$ cat src/rtl/uart_cfg_hex_dump_sequencer_pkg.sv
// Shared constants and state encoding for the config-bus hex dump sequencer.
package uart_cfg_hex_dump_sequencer_pkg;

    localparam logic [7:0] ASCII_CR = 8'h0D;
    localparam logic [7:0] ASCII_LF = 8'h0A;
    localparam logic [7:0] ASCII_0  = 8'h30;
    localparam logic [7:0] ASCII_A  = 8'h41;

    typedef enum logic [2:0] {
        StIdle   = 3'd0,
        StSend   = 3'd1,
        StWaitHi = 3'd2,
        StWaitLo = 3'd3,
        StNext   = 3'd4,
        StDone   = 3'd5
    } state_e;

endpackage

$ cat src/rtl/hex_nibble_to_ascii.sv
// Maps one 4-bit value to its uppercase ASCII hex character.
module hex_nibble_to_ascii
    import uart_cfg_hex_dump_sequencer_pkg::*;
(
    input  logic [3:0] nibble,
    output logic [7:0] ascii
);

    // Digits 0-9 and letters A-F live in separate ASCII ranges
    always_comb begin
        if (nibble < 4'd10) begin
            ascii = ASCII_0 + {4'b0000, nibble};
        end else begin
            ascii = ASCII_A + {4'b0000, nibble} - 8'd10;
        end
    end

endmodule

$ cat src/rtl/uart_cfg_hex_dump_sequencer.sv
// Snapshots the config bus and streams it as uppercase hex plus CR LF, one byte
// per txStart/txBusy handshake with the UART transmitter.
module uart_cfg_hex_dump_sequencer
    import uart_cfg_hex_dump_sequencer_pkg::*;
#(
    parameter int unsigned BUS_W       = 32,
    parameter int unsigned ACK_TIMEOUT = 16
) (
    input  logic             clk,
    input  logic             nRst,
    input  logic             dumpReq,
    input  logic [BUS_W-1:0] busIn,
    input  logic             txBusy,
    output logic [7:0]       txData8,
    output logic             txStart,
    output logic             dumpBusy,
    output logic             dumpDone
);

    localparam int unsigned NIB   = BUS_W / 4;
    localparam int unsigned IDX_W = $clog2(NIB + 2);
    localparam int unsigned CNT_W = $clog2(ACK_TIMEOUT);

    state_e             state_q, state_d;
    logic [BUS_W-1:0]   snap_q, snap_d;
    logic [IDX_W-1:0]   idx_q, idx_d;
    logic [CNT_W-1:0]   cnt_q, cnt_d;
    logic [7:0]         data_q, data_d;

    logic [BUS_W-1:0]   load_word;
    logic [IDX_W-1:0]   load_idx;
    logic [3:0]         load_nib;
    logic [7:0]         hex_char;
    logic [7:0]         load_char;

    // Word/index of the character loaded on entry to SEND (bus itself when accepting)
    always_comb begin
        load_word = snap_q;
        load_idx  = idx_q + IDX_W'(1);
        if (state_q == StIdle) begin
            load_word = busIn;
            load_idx  = '0;
        end
    end

    // MSB nibble first
    always_comb begin
        load_nib = '0;
        for (int k = 0; k < int'(NIB); k++) begin
            if (load_idx == IDX_W'(k)) begin
                load_nib = load_word[BUS_W-1-4*k -: 4];
            end
        end
    end

    hex_nibble_to_ascii u_hex (
        .nibble (load_nib),
        .ascii  (hex_char)
    );

    // Hex characters first, then the CR LF trailer
    always_comb begin
        if (load_idx == IDX_W'(NIB)) begin
            load_char = ASCII_CR;
        end else if (load_idx == IDX_W'(NIB + 1)) begin
            load_char = ASCII_LF;
        end else begin
            load_char = hex_char;
        end
    end

    // Next-state and strobe logic; txData8 is loaded as SEND is entered
    always_comb begin
        state_d = state_q;
        snap_d  = snap_q;
        idx_d   = idx_q;
        cnt_d   = cnt_q;
        data_d  = data_q;
        txStart = 1'b0;
        unique case (state_q)
            StIdle: begin
                if (dumpReq) begin
                    snap_d  = busIn;
                    idx_d   = '0;
                    data_d  = load_char;
                    state_d = StSend;
                end
            end
            StSend: begin
                if (!txBusy) begin
                    txStart = 1'b1;
                    cnt_d   = '0;
                    state_d = StWaitHi;
                end
            end
            StWaitHi: begin
                if (txBusy) begin
                    state_d = StWaitLo;
                end else begin
                    // Lost-ack recovery: move on if the transmitter never answers
                    cnt_d = cnt_q + CNT_W'(1);
                    if (cnt_d == CNT_W'(ACK_TIMEOUT - 1)) begin
                        state_d = StNext;
                    end
                end
            end
            StWaitLo: begin
                if (!txBusy) begin
                    state_d = StNext;
                end
            end
            StNext: begin
                if (idx_q == IDX_W'(NIB + 1)) begin
                    state_d = StDone;
                end else begin
                    idx_d   = idx_q + IDX_W'(1);
                    data_d  = load_char;
                    state_d = StSend;
                end
            end
            StDone: begin
                state_d = StIdle;
            end
            default: begin
                state_d = StIdle;
            end
        endcase
    end

    // State and datapath registers with asynchronous clear
    always_ff @(posedge clk or negedge nRst) begin
        if (!nRst) begin
            state_q <= StIdle;
            snap_q  <= '0;
            idx_q   <= '0;
            cnt_q   <= '0;
            data_q  <= '0;
        end else begin
            state_q <= state_d;
            snap_q  <= snap_d;
            idx_q   <= idx_d;
            cnt_q   <= cnt_d;
            data_q  <= data_d;
        end
    end

    assign txData8  = data_q;
    assign dumpBusy = (state_q != StIdle) && (state_q != StDone);
    assign dumpDone = (state_q == StDone);

endmodule
$ cat config.mk
export PLATFORM = ihp-sg13g2
export DESIGN_NAME = uart_cfg_hex_dump_sequencer
export DESIGN_NICKNAME = d
export VERILOG_FILES = /design/src/rtl/uart_cfg_hex_dump_sequencer_pkg.sv /design/src/rtl/hex_nibble_to_ascii.sv /design/src/rtl/uart_cfg_hex_dump_sequencer.sv
export SDC_FILE = /design/constraint.sdc
export NUM_CORES = 1
export LEC_CHECK = 0
export BUFFER_PORTS_ARGS = -buffer_cell sg13g2_buf_2
export CORE_AREA = 20 20 117 120
export CTS_CLUSTER_SIZE = 8
export DETAILED_ROUTE_END_ITERATION = 10
export DIE_AREA = 0 0 137 140
export PLACE_DENSITY = 0.89
export SKIP_LAST_GASP = 1
export SLEW_MARGIN = 20
export SYNTH_ARGS = -nofsm -noshare
export SYNTH_HDL_FRONTEND = slang
export SYNTH_HIERARCHICAL = 1
export SYNTH_SLANG_ARGS = --single-unit
$ cat constraint.sdc
create_clock -name clk -period 2 [get_ports clk]
set_clock_uncertainty 0.2 [all_clocks]
set_input_delay 0.1 -clock clk [delete_from_list [all_inputs] [get_ports clk]]
set_output_delay 0.1 -clock clk [all_outputs]
set_load 0.02 [all_outputs]
After elaboration in Yosys (flattened, before gate mapping):

Cells that the tools add are included.

* add/subtract/negate cells: 5
* multipliers: 0
* div/mod/pow operators: 0
* order comparisons: 1
* eq/ne operators: 23
* shift-type cells: 0
* muxes and demuxes: 31
* bitwise gates (word level): 0
* reduce and logical (&&, ||, !) cells: 10

Operator list (count)
* 4-bit two-way mux: 13
* 8-bit two-way mux: 5
* 32-bit two-way mux: 1
* 3-bit two-way mux: 6
* 4-bit by 3-bit equality test with 1-bit output, second input constant: 4
* 4-bit equality test, second input constant: 4
* 4-bit one-hot mux with 2 select lines: 2
* 8-bit one-hot mux with 2 select lines: 1
* 3-bit one-hot mux with 5 select lines: 1
* 2-bit inequality test, second input constant: 5
* 4-bit by 1-bit adder with 4-bit output, second input constant: 2
* 7-bit by 4-bit adder with 8-bit output, first input constant: 1
* 4-bit by 2-bit equality test with 1-bit output, second input constant: 2
* 8-bit by 4-bit subtractor with 8-bit output, second input constant: 1
* 6-bit by 4-bit adder with 7-bit output, first input constant: 1
* 3-bit by 2-bit equality test with 1-bit output, second input constant: 2
* 3-bit equality test, second input constant: 2
* 3-bit inequality test, second input constant: 2
* 3-bit AND reduction: 2
* 4-bit by 1-bit equality test with 1-bit output, second input constant: 1
* 4-bit logical NOT: 1
* 4-bit < comparator, second input constant: 1
* 4-bit AND reduction: 1
* 2-bit nonzero test: 2
* other kinds (6): 7

* bits in registers: 51
* bits in latches: 0
* memory bits (writable): 0
* ROM bits: 0
* input port bits: 36
* output and inout port bits: 11
* memories: 0

Logic depth before layout (Yosys ltp):

Gate-level depths: netlist of the first run.

* depth after elaboration: 18
* mapped depth: 11
* mapped depth without buffers: 9

By module:

The synthesis of the first run kept the hierarchy.

Modules (own cells, without submodules)
* uart_cfg_hex_dump_sequencer: instances 1, cells each 269, area an instance 5023.7 µm²
* hex_nibble_to_ascii: instances 1, cells each 14, area an instance 125.2 µm²

Worst setup path after synthesis of the first run:

Ideal clock, no wire load.

* kind: register to register
* start: reg idx_q[2]
* end: reg data_q[5], in the netlist txData8[5]
* arrival time: 1395 ps
* data required time: 1684 ps
* slack: 289 ps
* stages on the path, launching flop included: 12
* path buffers: 3
* clock period less this slack: 1711 ps
* path through: dfrbpq_1 buf_4 buf_1 nand3b_1 nand2_1 a22oi_1 o21ai_1 o21ai_1 buf_1 and2_1 and4_1 or3_1

* word-level cells in the longest chain between the ends: 18

Ends and longest elaborated chain
* from (decl): RTL line uart_cfg_hex_dump_sequencer.sv:26 `logic [IDX_W-1:0] idx_q, idx_d;`
* from (signal assigned): RTL line uart_cfg_hex_dump_sequencer.sv:141 `idx_q <= idx_d;`
* 4-bit by 1-bit adder with 4-bit output *: RTL line uart_cfg_hex_dump_sequencer.sv:39 `load_idx = idx_q + IDX_W'(1);`
* 4-bit two-way mux *: RTL line uart_cfg_hex_dump_sequencer.sv:40 `if (state_q == StIdle) begin`
* 4-bit logical NOT: RTL line uart_cfg_hex_dump_sequencer.sv:50 `if (load_idx == IDX_W'(k)) begin`
* 4-bit two-way mux (7 in series): RTL line uart_cfg_hex_dump_sequencer.sv:50
* 4-bit two-way mux *: RTL line uart_cfg_hex_dump_sequencer.sv:50
* named net load_nib[1]: RTL line uart_cfg_hex_dump_sequencer.sv:32 `logic [3:0] load_nib;`
* 7-bit by 4-bit adder with 8-bit output: RTL line hex_nibble_to_ascii.sv:14 `ascii = ASCII_A + {4'b0000, nibble} - 8'd10;`
* 8-bit by 4-bit subtractor with 8-bit output: RTL line hex_nibble_to_ascii.sv:14
* 8-bit two-way mux *: RTL line hex_nibble_to_ascii.sv:11 `if (nibble < 4'd10) begin`
* named net hex_char[5]: RTL line uart_cfg_hex_dump_sequencer.sv:33 `logic [7:0] hex_char;`
* 8-bit two-way mux *: RTL line uart_cfg_hex_dump_sequencer.sv:65 `end else if (load_idx == IDX_W'(NIB + 1)) begin`
* 8-bit two-way mux *: RTL line uart_cfg_hex_dump_sequencer.sv:63 `if (load_idx == IDX_W'(NIB)) begin`
* 8-bit two-way mux (on tied branches): RTL line uart_cfg_hex_dump_sequencer.sv:113, uart_cfg_hex_dump_sequencer.sv:82
* 8-bit one-hot mux with 2 select lines *: RTL line uart_cfg_hex_dump_sequencer.sv:80 `unique case (state_q)`
* to (signal assigned): RTL line uart_cfg_hex_dump_sequencer.sv:143 `data_q <= data_d;`
* to (decl): RTL line uart_cfg_hex_dump_sequencer.sv:28 `logic [7:0] data_q, data_d;`

The timed path passes the listed nets; every way through them passes the cells marked *. The select of a mux whose other input is x is not followed.
A chain may end at the register's enable or synchronous reset.

Worst setup path in the final report of the first run:

* start: reg idx_q[2]
* end: reg data_q[6], in the netlist txData8[6]

The elaborated chain is that of the path after synthesis.

==> impl_metrics.py, run 1 <==
metrics = {
    "yosys": {
        "synth_area_leaders": "dfrbpq_1, mux2_1, and2_1",
        "synth_cell_types": 35,
        "synth-main-ff-cell": "dfrbpq_1",
        "ys_top_cells_by_count": "dfrbpq_1, mux2_1, and2_1",
        "synth.most_common_cell": "dfrbpq_1",
        "synth_warnings": 4,
        "synth_top_area_share_pct": 48.52,
        "synthesis.area_um2": 5149,
        "synth_fp_nets": 319,
        "yosysTopAreaCell": "dfrbpq_1",
        "syn_area_per_cell_um2": 18.20,
        "synthCells": 283,
        "yosysSeqAreaShare_pct": 48.52,
        "ys_ff_latch": 51,
    },
    "sta": {
        "drv_fanout": 0,
        "rsz0062_at_grt": "no",
        "worst_hold_slack_ns": 0.003632,
        "post-route-period-util_pct": 93.95,
        "max_slew_margin_pct": 88.93,
        "drv_slew": 0,
        "fmax_ghz": 0.5322,
        "layout_min_cycle_time_ns": 1.879,
        "setup_viol_count_final": 0,
        "hold_viol": 0,
        "tightest_slew_ns": 0.2775,
        "setup_tns_ns": 0,
    },
    "routing": {
        "dr_wl_metal3_mm": 4.190,
        "wl_metal2_mm": 5.545,
        "initialDrtViolationCount": 141,
        "drcViolationCount": 0,
        "via_per_inst": 6.146,
        "drt_pass1_iterations": 4,
        "route.metal4.wl_um": 404,
        "postRouteAntennaNets": 0,
        "wire_per_inst_um": 25.61,
        "wirelength_mm": 10.14,
        "vias": 2434,
    },
    "job": {
        "cap_viol_max_count": 0,
    },
    "setup_path": {
        "cp.required_ns": 1.92,
        "worstPathArrival_ns": 1.80,
        "path_class": "register to register",
        "path_cells": "buf_1, nor2b_1, a22oi_1, a21o_1, a221oi_1, o21ai_1, buf_2, inv_1, and2_1, and4_1, or3_1",
        "cp_slowest_cell": "a221oi_1",
        "reg2reg_depth": 11,
        "start_kind": "register",
        "critPathMaxStageDelay_ns": 0.23,
        "end_kind": "register",
        "reg2reg_slack_ns": 0.12,
        "cp_max_fo": 7,
    },
    "cts": {
        "h-tree-depth": 3,
        "clock_sinks": 51,
        "clk_latency_ns": 0.24,
        "cts_buffers": 9,
        "cts_tree": "built",
        "path_clk_slew_ns": 0.05,
        "clockRootBuffer": "buf_4",
        "clock_path_buffers": 2,
    },
    "place": {
        "io_buffers": 46,
        "dp_cells": 345,
        "place_hpwl_mm": 7.513,
        "gp_congestion": 0.5152,
    },
    "power": {
        "power.density_nw_per_um2": 649.7,
        "total_power_mw": 4.153,
        "irDropWorstVdd_mv": 5.980,
        "power.leakage_nw": 215.3,
    },
    "layout": {
        "seq_area_um2": 2498,
        "instances_no_fill": 396,
        "multiInputGateArea_um2": 2310,
        "drive_above_1_share_pct": 16.67,
        "nFillCells": 426,
        "fin_nets": 429,
        "diodes": 0,
        "layout-area-overhead-vs-synth_pct": 24.14,
    },
    "run_status": {
        "outcome": "finished clean",
    },
    "die": {
        "tapCellCount": 0,
        "start_util_pct": 56.48,
        "die_h_um": 140,
        "die_w_um": 137,
        "ioPinCount": 47,
        "design.core.area_um2": 9117,
        "fp-row-count": 25,
        "die-area_um2": 19180,
    },
    "grt": {
        "grtUsageTotal_pct": 7.310,
        "grt_max_degree": 9,
        "grt_pass1_vias": 2486,
        "overflow": 0,
        "grt_pass1_wl_mm": 15.96,
        "antenna_found_initial": 0,
    },
    "min_path": {
        "hold_path_class": "input port to register",
        "min_path_cells": 3,
    },
}
## metrics by stage
| step | area, µm² | util, % | worst slack, ns |
|---|---|---|---|
| 4_1_cts | 6376 | 69.93 | 0.06131 |
| 3_3_place_gp | 5646 | 61.93 | 0.1897 |
| 2_1_floorplan | 5149 | - | 0.2894 |
| 6_report | 6392 | 70.11 | 0.1210 |
| 3_5_place_dp | 5646 | 61.93 | 0.08398 |
| 5_1_grt | 6392 | 70.11 | 0.02497 |
## kinds of logic after synthesis
family                 Yosys count  synth area share, %
XOR/XNOR                         2               0.5638
AND/OR/NAND/NOR                 97                18.29
AO/OA/AOI/OAI                   51                10.81
flip-flops                      51                48.52
other                            1               0.1410
buffers and inverters           39                6.484
multiplexers                    42                15.19
## worst max-delay path, delay by kind of cell (launching register included)
kind	cells	cell delay [ns]
compound gates	4	0.55
buf+inv	3	0.31
flops	1	0.22
simple gates	4	0.49
## cells in the final DEF (no fill, tap or decap), drive strengths merged, types with 9 or more instances in the layout
master	count
a21oi	12
a221oi	10
a22oi	9
and2	19
buf	96
dfrbpq	51
dlygate4sd3	35
inv	21
mux2	41
nand3	14
nor2	12
o21ai	15
## state kept, by name (all words and copies together) (netlist names)
name	flops
txData8	8
cnt_q	4
state_q	3
snap_q	32
idx_q	4
## worst paths after layout
| check | endpoint | start |
|---|---|---|
| worst max-delay path | txData8[6]$_DFFE_PN0P_ | idx_q[2]$_DFFE_PN0P_ |
| worst min-delay path | txData8[4]$_DFFE_PN0P_ | dumpReq |
| worst max register to register | txData8[6]$_DFFE_PN0P_ | idx_q[2]$_DFFE_PN0P_ |
| worst min register to register | snap_q[9]$_DFFE_PN0P_ | snap_q[9]$_DFFE_PN0P_ |
| max in group asynchronous | txData8[3]$_DFFE_PN0P_ | nRst |
| min in group asynchronous | snap_q[15]$_DFFE_PN0P_ | nRst |
## metal layers
metal	track usage, %	share of wire, %
Metal5	0	0
Metal4	0.3941	4.0
Metal3	10.37	41
Metal2	19.85	55
## area by class of cell
type                    instances  share of cell area [%]
clock buffers                   9                   2.044
clock inverters                 5                  0.4258
inverters                      16                   1.391
multi-input cells             192                   36.13
flip-flops and latches         51                   39.09
tie cells                       1                  0.1135
repair buffers                122                   20.81
## what timing repair did
action                                 in CTS  in global routing
endpoints found under the hold margin      37                  0
hold buffers                               35                  0
gates resized for setup                     0                  0
setup buffers                               0                  2
setup endpoints to repair                   0                  4
## power breakdown
group / switching (mW) / total [mW] / internal, mW
clock network: 0.222 / 0.396 / 0.173
logic: 0.701 / 1.53 / 0.830
registers: 0.200 / 2.23 / 2.03
total: 1.12 / 4.15 / 3.03
No activity file was read; power rests on OpenSTA's default activity.
==> inputs of run 2 (changes only) <==
- BUFFER_PORTS_ARGS: -buffer_cell sg13g2_buf_2 -> default
- CORE_AREA: 20 20 117 120 -> 20 20 113 116
- DIE_AREA: 0 0 137 140 -> 0 0 133 136
- DONT_BUFFER_PORTS: default -> 1
==> run 2 against run 1 <==
Compared with the run above:
- flip-flop and latch count stayed put
- via count down 4.7%
- clock power shrank 2%
- hold slack improved by 0.026 ns
- fmax shrank 2.5%
- cell area shrank 6.8%
- non-clock buffer count is 46 lower
- sequential share of layout area is 2.9 points higher
- global-route usage rose by 0.28 points
- wire length is 1.1% lower
- die area fell by 5.7%
- critical endpoint unchanged
==> impl_metrics.py, run 2 (synthesized netlist as in run 1, its figures left out) <==
metrics = {
    "cts": {
        "clock_path_buffers": 2,
        "clock_sinks": 51,
        "h-tree-depth": 3,
        "cts_tree": "built",
        "cts_buffers": 9,
        "path_clk_slew_ns": 0.05,
        "clk_latency_ns": 0.23,
        "clockRootBuffer": "buf_4",
    },
    "grt": {
        "overflow": 0,
        "grt_pass1_wl_mm": 15.14,
        "grt_max_degree": 52,
        "antenna_found_initial": 0,
        "grtUsageTotal_pct": 7.594,
        "grt_pass1_vias": 2266,
    },
    "routing": {
        "postRouteAntennaNets": 0,
        "wirelength_mm": 10.03,
        "wire_per_inst_um": 28.66,
        "vias": 2319,
        "via_per_inst": 6.626,
        "drcViolationCount": 0,
        "initialDrtViolationCount": 152,
        "drt_pass1_iterations": 4,
        "route.metal4.wl_um": 598,
        "dr_wl_metal3_mm": 4.283,
        "wl_metal2_mm": 5.148,
    },
    "die": {
        "design.core.area_um2": 8404,
        "tapCellCount": 0,
        "fp-row-count": 24,
        "ioPinCount": 47,
        "start_util_pct": 61.27,
        "die_w_um": 133,
        "die_h_um": 136,
        "die-area_um2": 18090,
    },
    "sta": {
        "max_slew_margin_pct": 87.45,
        "hold_viol": 0,
        "layout_min_cycle_time_ns": 1.928,
        "worst_slack_ns": 0.07193,
        "drv_fanout": 0,
        "post-route-period-util_pct": 96.40,
        "fmax_ghz": 0.5187,
        "setup_viol_count_final": 0,
        "setup_tns_ns": 0,
        "drv_slew": 0,
        "tightest_slew_ns": 0.3146,
    },
    "setup_path": {
        "path_class": "register to register",
        "cp_max_fo": 8,
        "crit_buf_inv": 3,
        "start_kind": "register",
        "cp.required_ns": 1.91,
        "end_kind": "register",
        "critPathTopFamily": "compound AO/OA/AOI/OAI gates",
        "critPathMaxStageDelay_ns": 0.25,
        "worstPathArrival_ns": 1.84,
        "cp_common_cell": "buf_2",
        "path_cells": "buf_2, nor2b_1, a22oi_1, a21o_1, a221oi_1, o21ai_1, buf_2, inv_1, and2_1, and4_1, or3_1",
        "cp_slowest_cell": "a221oi_1",
    },
    "layout": {
        "largest_reg_flops": 32,
        "layout_common_cells": "dfrbpq_1, mux2_1, dlygate4sd3_1",
        "nFillCells": 367,
        "diodes": 0,
        "regMostFlops": "snap_q",
        "fin_nets": 383,
        "drive_above_1_share_pct": 5.714,
        "layout-area-overhead-vs-synth_pct": 15.64,
        "final_area_um2": 5955,
        "final_common_cell": "dfrbpq_1",
    },
    "place": {
        "dp_slack_ns": 0.08290,
        "place_hpwl_mm": 6.745,
        "gp_congestion": 0.5155,
        "io_buffers": 0,
        "placed_area_um2": 5126,
    },
    "power": {
        "irDropWorstVdd_mv": 5.769,
        "power.density_nw_per_um2": 681.8,
        "power.leakage_nw": 197.0,
    },
    "run_status": {
        "outcome": "finished clean",
    },
    "min_path": {
        "hold_path_class": "input port to register",
    },
    "job": {
        "cap_viol_max_count": 0,
    },
}
==> run 2: changes by cell type in the layout (fill, tap and decap cells not counted), sizes merged <==
cell	before	now
buf	96	49
dlygate4sd3	35	36
==> run 2: power by group <==
part           internal (mW)  switching, mW  total, mW
combinational          0.752          0.644       1.40
clock                  0.173          0.214      0.388
sequential              2.03          0.249       2.28
total                   2.95           1.11       4.06
==> run 2: worst reg2reg max path, stage delays in order, from the launching register on <==
cell and delay (ns):
dfrbpq_1 0.23, buf_2 0.15, nor2b_1 0.16, a22oi_1 0.08, a21o_1 0.13, a221oi_1 0.25, o21ai_1 0.11, buf_2 0.12
inv_1 0.05, and2_1 0.09, and4_1 0.16, or3_1 0.08
==> run 2: metal layers <==
layer	GRT usage, %	part of all wire [%]	up-vias
Metal3	11.00	43	101
Metal1	-	-	1179
Metal5	0	0	-
Metal4	0.02700	6.0	2
Metal2	20.76	51	1037
==> run 2: layout make-up <==
cell class | count | area [µm²] | share of cell area [%]
clock buffers | 9 | 130.6 | 2.194
flip-flops and latches | 51 | 2498 | 41.96
inverters | 16 | 88.91 | 1.493
multi-input cells | 192 | 2310 | 38.79
repair buffers | 76 | 892.7 | 14.99
clock inverters | 5 | 27.22 | 0.4570
tie cells | 1 | 7.258 | 0.1219
==> run 2: timing repair <==
item / CTS / global route
hold buffers: 36 / 0
endpoints found under the setup margin: 0 / 5
setup buffers: 0 / 2
endpoints found under the hold margin: 90 / 0
gates resized for setup: 0 / 1
==> run 2: worst paths after layout <==
kind | cells after the start | slack (ns) | end | from
max in group asynchronous | 4 | 0.71 | snap_q[15]$_DFFE_PN0P_ | nRst
min | 2 | 0.03 | snap_q[9]$_DFFE_PN0P_ | dumpReq
min reg2reg | 1 | 0.12 | snap_q[24]$_DFFE_PN0P_ | snap_q[24]$_DFFE_PN0P_
max | 11 | 0.07 | txData8[6]$_DFFE_PN0P_ | idx_q[2]$_DFFE_PN0P_
min in group asynchronous | 2 | 0.33 | idx_q[2]$_DFFE_PN0P_ | nRst
max reg2reg | 11 | 0.07 | txData8[6]$_DFFE_PN0P_ | idx_q[2]$_DFFE_PN0P_
==> run 2: metrics by stage <==
step,hold WS (ns),power (mW),instances,utilization [%]
floorplan,-0.002992,3.310,283,-
finish,0.02997,4.060,350,70.85
global route,0.03256,4.259,350,70.85
detailed placement,0.01941,3.565,289,60.99
global placement,0.01788,3.507,289,60.99
CTS,0.02087,4.021,339,69.86
==> inputs of run 3 (changes only) <==
- SETUP_SLACK_MARGIN: default -> 0.3
==> run 3 against run 2 <==
Compared with the run above:
- the flow now finishes with violations (fanout limit)
- hold slack better by 0.0023 ns
- cell area up 2.2%
- clock power up 1%
- sequential share of layout area down 0.80 points
- die area unchanged
- cell count up 0.86%
- utilization up 1.5 points
- combinational power up 5%
- flip-flop and latch count unchanged
- power up 2.0%
- count of clock-buffer cells in the layout unchanged
==> impl_metrics.py, run 3 (synthesized netlist as in run 1, its figures left out) <==
metrics = {
    "grt": {
        "grt_pass1_wl_mm": 15.37,
        "grt_max_degree": 52,
        "overflow": 0,
        "grt_pass1_vias": 2289,
        "antenna_found_initial": 0,
        "grtUsageTotal_pct": 7.737,
    },
    "die": {
        "tapCellCount": 0,
        "start_util_pct": 61.27,
        "die-area_um2": 18090,
        "die_w_um": 133,
        "ioPinCount": 47,
        "die_h_um": 136,
        "design.core.area_um2": 8404,
        "fp-row-count": 24,
    },
    "sta": {
        "drv_slew": 0,
        "fmax_ghz": 0.5781,
        "drv_fanout": 1,
        "layout_min_cycle_time_ns": 1.730,
        "max_slew_margin_pct": 87.73,
        "post-route-period-util_pct": 86.50,
        "hold_viol": 0,
        "worst_hold_slack_ns": 0.03228,
        "setup_tns_ns": 0,
        "setup_viol_count_final": 0,
        "rsz0062_at_grt": "yes",
        "tightest_slew_ns": 0.3078,
    },
    "layout": {
        "seq_area_um2": 2504,
        "instances_no_fill": 353,
        "largest_reg_flops": 32,
        "diodes": 0,
        "final_area_um2": 6084,
        "nFillCells": 352,
        "layout-area-overhead-vs-synth_pct": 18.15,
        "fin_nets": 386,
        "fin_util_pct": 72.39,
        "multiInputGateArea_um2": 2337,
        "drive_above_1_share_pct": 10.48,
        "layout_common_cells": "dfrbpq_1, mux2_1, dlygate4sd3_1",
        "final_common_cell": "dfrbpq_1",
        "regMostFlops": "snap_q",
    },
    "place": {
        "place_hpwl_mm": 6.776,
        "placed_area_um2": 5142,
        "gp_congestion": 0.5181,
        "io_buffers": 0,
        "dp_cells": 292,
    },
    "power": {
        "switching_share_pct": 27.53,
        "power.density_nw_per_um2": 680.6,
        "p_clk_share_pct": 9.5,
        "p_switching_mw": 1.140,
        "irDropWorstVdd_mv": 6.240,
        "seqPwrFrac_pct": 55.1,
        "p_comb_share_pct": 35.4,
        "power.leakage_nw": 194.0,
        "p_int_mw": 3.000,
    },
    "cts": {
        "clock_sinks": 51,
        "clk_latency_ns": 0.24,
        "clockRootBuffer": "buf_4",
        "cts_buffers": 9,
        "path_clk_slew_ns": 0.05,
        "clock_path_buffers": 2,
        "h-tree-depth": 3,
        "cts_tree": "built",
    },
    "job": {
        "cap_viol_max_count": 0,
    },
    "routing": {
        "dr_wl_metal3_mm": 3.952,
        "wire_per_inst_um": 27.90,
        "wl_metal2_mm": 5.606,
        "initialDrtViolationCount": 155,
        "drcViolationCount": 0,
        "route.metal4.wl_um": 291,
        "vias": 2266,
        "via_per_inst": 6.419,
        "wirelength_mm": 9.850,
        "postRouteAntennaNets": 0,
        "drt_pass1_iterations": 4,
    },
    "setup_path": {
        "cp_max_fo": 7,
        "critPathMaxStageDelay_ns": 0.23,
        "start_kind": "register",
        "end_kind": "register",
        "cp.required_ns": 1.92,
        "worstPathArrival_ns": 1.65,
        "path_class": "register to register",
        "path_cells": "buf_8, and2_1, a221oi_1, a21o_1, a221oi_1, o21ai_1, buf_2, inv_2, and2_1, and4_1, or3_1",
        "cp_slowest_cell": "a221oi_1",
    },
    "run_status": {
        "outcome": "finished with violations",
        "failed_checks": "fanout limit",
    },
    "min_path": {
        "hold_path_class": "input port to register",
    },
}
run 3: cell count changes in the layout (fill, tap and decap cells not counted), sizes merged:
cell         previous run  this run
buf                    49        51
dlygate4sd3            36        37
run 3: final cells by class:
cell class	count	share of cell area (%)
flip-flops and latches	51	41.16
clock buffers	9	2.147
inverters	16	1.551
multi-input cells	192	38.41
repair buffers	79	16.16
clock inverters	5	0.4474
tie cells	1	0.1193
run 3: per-stage QoR:
step	total power [mW]	worst slack, ns
global placement	3.499	0.1352
detailed placement	3.561	0.07474
floorplan	3.310	0.3006
global route	4.348	0.1997
finish	4.140	0.2700
CTS	4.069	0.3027
run 3: repair_timing:
item | CTS | global route
setup endpoints to repair | 7 | 21
hold buffers | 35 | 3
gates resized for setup | 11 | 7
pin swaps | 12 | 9
setup buffers | 7 | 2
cloned | 0 | 0
hold endpoints to repair | 91 | 55
run 3: final timing paths:
check                                            start                      to  slack [ns]  depth (start not counted)
worst max-delay path              idx_q[2]$_DFFE_PN0P_  txData8[6]$_DFFE_PN0P_        0.27                         11
worst min-delay path                           dumpReq  txData8[5]$_DFFE_PN0P_        0.03                          3
worst max register to register    idx_q[2]$_DFFE_PN0P_  txData8[6]$_DFFE_PN0P_        0.27                         11
worst min register to register  snap_q[28]$_DFFE_PN0P_  snap_q[28]$_DFFE_PN0P_        0.12                          1
max in group asynchronous                         nRst  txData8[6]$_DFFE_PN0P_        1.21                          2
min in group asynchronous                         nRst  snap_q[22]$_DFFE_PN0P_        0.35                          2
run 3: per-layer routing:
layer	part of all wire (%)	vias to the layer above	track usage, %
Metal5	0	-	0
Metal4	3.0	0	0
Metal3	40	55	10.74
Metal2	57	1030	21.81
Metal1	-	1181	-
run 3: power groups by stage:
stage | Clock, mW | Sequential, mW | Combinational (mW)
6_report | 0.392 | 2.28 | 1.47
3_5_place_dp | 0 | 2.30 | 1.26
4_1_cts | 0.400 | 2.29 | 1.38
3_3_place_gp | 0 | 2.29 | 1.21
5_1_grt | 0.433 | 2.32 | 1.59
2_1_floorplan | 0 | 2.20 | 1.11
run 3: worst max-delay path, delay by kind of cell (launching register included):
family,cells,cell delay [ns]
buffers and inverters,3,0.24
AOI/OAI and AO/OA,4,0.53
and+or+nand+nor,4,0.42
DFF,1,0.22
